**src/rtl/encoder_5x32_if.sv**
```systemverilog
// Match-vector bus for the 32-to-5 priority encoder.
// The master drives the match vector. The slave returns the encoded
// index and valid flag, both combinational and registered.
interface encoder_5x32_if;
  logic [31:0] in;
  logic [4:0]  out;
  logic        valid;
  logic [4:0]  out_q;
  logic        valid_q;

  modport master (
    output in,
    input  out, valid, out_q, valid_q
  );

  modport slave (
    input  in,
    output out, valid, out_q, valid_q
  );
endinterface

```
**src/rtl/encoder_5x32.sv**
```systemverilog
// 32-to-5 priority encoder. Bit 0 has the highest priority.
// out/valid are combinational from in. out_q/valid_q are one-cycle
// registered copies that are cleared by a synchronous active-high reset.
module encoder_5x32 (
  input  logic           clk,
  input  logic           reset,
  encoder_5x32_if.slave  bus
);

  logic [4:0] out_c;
  logic       valid_c;
  logic [4:0] out_r   = '0;
  logic       valid_r = 1'b0;

  // Lowest set index wins. Scanning downward lets lower bits overwrite
  // higher ones. An all-zero input leaves the default of 0.
  always_comb begin
    out_c = '0;
    for (int unsigned j = 32; j > 0; j--) begin
      if (bus.in[j-1]) out_c = 5'(j - 1);
    end
    valid_c = |bus.in;
  end

  // Register the encoded result. Reset takes priority over capture.
  always_ff @(posedge clk) begin
    if (reset) begin
      out_r   <= '0;
      valid_r <= 1'b0;
    end else begin
      out_r   <= out_c;
      valid_r <= valid_c;
    end
  end

  assign bus.out     = out_c;
  assign bus.valid   = valid_c;
  assign bus.out_q   = out_r;
  assign bus.valid_q = valid_r;

endmodule

```
**src/flat_wrapper.sv**
```systemverilog
// flat-port wrapper written by rule: the top's interface ports become plain ports
module encoder_5x32_flat 
  (clk, reset, bus_in, bus_out, bus_valid, bus_out_q, bus_valid_q);
  encoder_5x32_if bus_i ();
  input  logic clk;
  input  logic reset;
  input wire logic [$bits(bus_i.in)-1:0] bus_in;
  output wire logic [$bits(bus_i.out)-1:0] bus_out;
  output wire logic [$bits(bus_i.valid)-1:0] bus_valid;
  output wire logic [$bits(bus_i.out_q)-1:0] bus_out_q;
  output wire logic [$bits(bus_i.valid_q)-1:0] bus_valid_q;
  assign bus_i.in = bus_in;
  assign bus_out = bus_i.out;
  assign bus_valid = bus_i.valid;
  assign bus_out_q = bus_i.out_q;
  assign bus_valid_q = bus_i.valid_q;
  encoder_5x32 u_core (.clk(clk), .reset(reset), .bus(bus_i));
endmodule
```
**config.mk**
```make
export PLATFORM = ihp-sg13g2
export DESIGN_NAME = encoder_5x32_flat
export DESIGN_NICKNAME = d
export VERILOG_FILES = /design/src/rtl/encoder_5x32_if.sv /design/src/rtl/encoder_5x32.sv /design/src/flat_wrapper.sv
export SDC_FILE = /design/constraint.sdc
export NUM_CORES = 1
export LEC_CHECK = 0
export ABC_AREA = 1
export BUFFER_PORTS_ARGS = -buffer_cell sg13g2_buf_2
export CAP_MARGIN = 30
export CORE_AREA = 20 20 83 86
export DETAILED_ROUTE_END_ITERATION = 10
export DIE_AREA = 0 0 103 106
export HOLD_SLACK_MARGIN = 0.12
export PLACE_DENSITY = 0.64
export SETUP_SLACK_MARGIN = 0.05
export SYNTH_ARGS = -nofsm -noshare
export SYNTH_HDL_FRONTEND = slang
export SYNTH_SLANG_ARGS = --single-unit
```
**constraint.sdc**
```tcl
create_clock -name clk -period 1.9 [get_ports clk]
set_input_delay 0.095 -clock clk [delete_from_list [all_inputs] [get_ports clk]]
set_output_delay 0.095 -clock clk [all_outputs]
set_load 0.05 [all_outputs]
```
==> impl_metrics.py <==
metrics = {
    "critical_path": {
        "crit_slowest_cell": "buf_2",
        "max_stage_delay_ns": 0.14,
        "cp-end-kind": "primary output",
        "worst_setup_path_start_kind": "primary input",
        "worstSetupPathType": "in2out",
        "critPathMostFrequentCell": "nand2_2",
        "critPathMaxFanout": 2,
        "crit_required_ns": 1.80,
        "cp.arrival_ns": 1.54,
    },
    "timing": {
        "timing.final.ws_setup_ns": 0.2604,
        "max_freq_mhz": 609.9,
        "finalCritPeriodShare": 0.8629,
        "final_max_slew_viol_count": 0,
        "rsz0062_at_grt": "no",
        "period_minus_slack_ns": 1.640,
        "tightest_slew_ns": 0.3072,
        "hold_viol_final": 0,
        "setup_viol_count_final": 0,
        "drv_fanout": 0,
        "setup_tns_ns": 0,
        "max_slew_margin": 0.8775,
    },
    "placed_design": {
        "io_buffers": 45,
        "dpl.hpwl_um": 2783,
        "dpl_cell_area_um2": 1733,
        "gp_congestion": 0.5341,
        "place_ws_ns": 0.2510,
    },
    "routing": {
        "drt_wl_total_um": 2994,
        "dr.pass1.iters": 4,
        "avgViaCountPerCell": 4.314,
        "dr.first_iter.drc_count": 27,
        "dr_total_vias": 755,
        "drc": 0,
        "antenna_left": 0,
        "routedWlPerCell_um": 17.11,
    },
    "final_layout": {
        "regArea_um2": 293.9,
        "area_delta_synth_final_pct": 37.89,
        "fin_util": 0.4707,
        "finish.net_count": 211,
        "drive_gt1_frac": 0.5200,
        "final_cell_mix": "48 x buf_2, 31 x nand2_2, 25 x inv_1",
        "fin_area_um2": 1776,
        "antenna_cells": 0,
        "multiInputGateArea_um2": 749.3,
        "final_common_cell": "buf_2",
        "nFillCells": 254,
    },
    "global_routing": {
        "grt_overflow": 0,
        "grt_max_degree": 5,
        "grt_use_total": 0.03930,
        "first_global_vias": 757,
        "grt_pass1_wl_um": 4622,
        "antenna_found_initial": 0,
    },
    "pwr": {
        "irDropWorstVdd_mv": 0.8532,
        "leakage_nw": 130.9,
        "power-per-cell-area_nw_per_um2": 185.2,
        "total_power_mw": 0.3290,
    },
    "die": {
        "core.rowCount": 16,
        "taps": 0,
        "fp.dieW_um": 103,
        "die_h_um": 106,
        "die-area_um2": 10920,
        "start_util": 0.3413,
        "core-area_um2": 3774,
        "boundaryPins": 46,
    },
    "cts": {
        "postCtsSetupRepairBufs": 0,
        "cts_tree": "done",
        "ctsResizeCount": 0,
        "cts_root_buffer": "buf_2",
        "cts.sinks": 6,
        "numCtsBuffers": 3,
        "cts_max_level": 1,
        "clk_path_buf_depth": 2,
        "clk_pin_slew_worst_paths_ns": 0.04,
    },
    "logic_synthesis": {
        "postSynthAreaPerCell_um2": 10.65,
        "synth_ff_type": "dfrbpq_1",
        "syn_inst": 121,
        "ys_warn_count": 1,
        "ys_seq_area_frac": 0.2282,
        "syn_area_um2": 1288,
        "synth_cell_types": 17,
        "ys_seq_elements": 6,
    },
    "run": {
        "cap_violations": 0,
    },
    "min_path": {
        "min-delay-path-class": "in2reg",
    },
    "run_status": {
        "status": "completed",
    },
}
==> logic make-up (layout without fill, tap and decap cells) <==
group / after synthesis / count (layout) / share of synthesized area
flops: 6 / 6 / 0.2282
compound gates: 6 / 6 / 0.04225
buf+inv: 36 / 85 / 0.1845
simple gates: 72 / 72 / 0.5394
other cells: 1 / 6 / 0.005634
==> layer usage <==
metal   wire length (um)  track usage  vias up  part of all wire
Metal3               879      0.04246        8              0.29
Metal1                 -            -      467                 -
Metal4                 7            0        0            0.0023
Metal2              2107       0.1283      280              0.70
Metal5                 0            0        -                 0
==> critical path, delay by kind of cell <==
family        cells  cell delay [ns]
buf+inv           4             0.27
simple gates     31             1.10
==> flip-flops by register name, indices dropped and copies added, names as in the netlist <==
| name | cells |
|---|---|
| u_core.bus.out_q | 5 |
| u_core.bus.valid_q | 1 |
==> final timing paths <==
kind	depth (start not counted)	slack, ns	end	from
max	35	0.26	bus_out[0]	bus_in[30]
min	4	0.13	u_core.bus.out_q[0]$_SDFF_PP0_	bus_in[0]
==> power by group <==
group	internal, mW	switching, mW	total [mW]
combinational	0.0428	0.0550	0.0978
sequential	0.174	0.000423	0.174
clock	0.0309	0.0262	0.0572
==> through the flow <==
stage	cells	hold slack (ns)
final	175	0.1315
after CTS	175	0.1290
after detailed placement	171	0.2298
after floorplan	126	0.1477
after global placement	171	0.2253
after global routing	175	0.1317
==> synthesized netlist by cell type (2+ instances only) <==
library cell | number | area share
inv_1 | 25 | 0.11
dfrbpq_1 | 6 | 0.23
nor4_1 | 5 | 0.042
nand2_2 | 31 | 0.26
nor2b_1 | 2 | 0.014
inv_4 | 6 | 0.051
nor2_1 | 6 | 0.034
o21ai_1 | 2 | 0.014
a21oi_1 | 4 | 0.028
nand3_1 | 13 | 0.092
and2_1 | 3 | 0.021
nand2_1 | 9 | 0.051
inv_2 | 5 | 0.028
==> timing repair <==
action | 4_1_cts | 5_1_grt
endpoints found under the hold margin | 2 | 0
hold buffers | 1 | 0
setup endpoints to repair | 0 | 0
==> cell type report <==
class / instances / area share
Inverter: 36 / 0.1338
Sequential cell: 6 / 0.1655
Tie cell: 6 / 0.02451
Clock buffer: 3 / 0.01532
Timing Repair Buffer: 46 / 0.2390
Multi-Input combinational cell: 78 / 0.4219
Note: power is estimated with default switching activity, not from simulation.
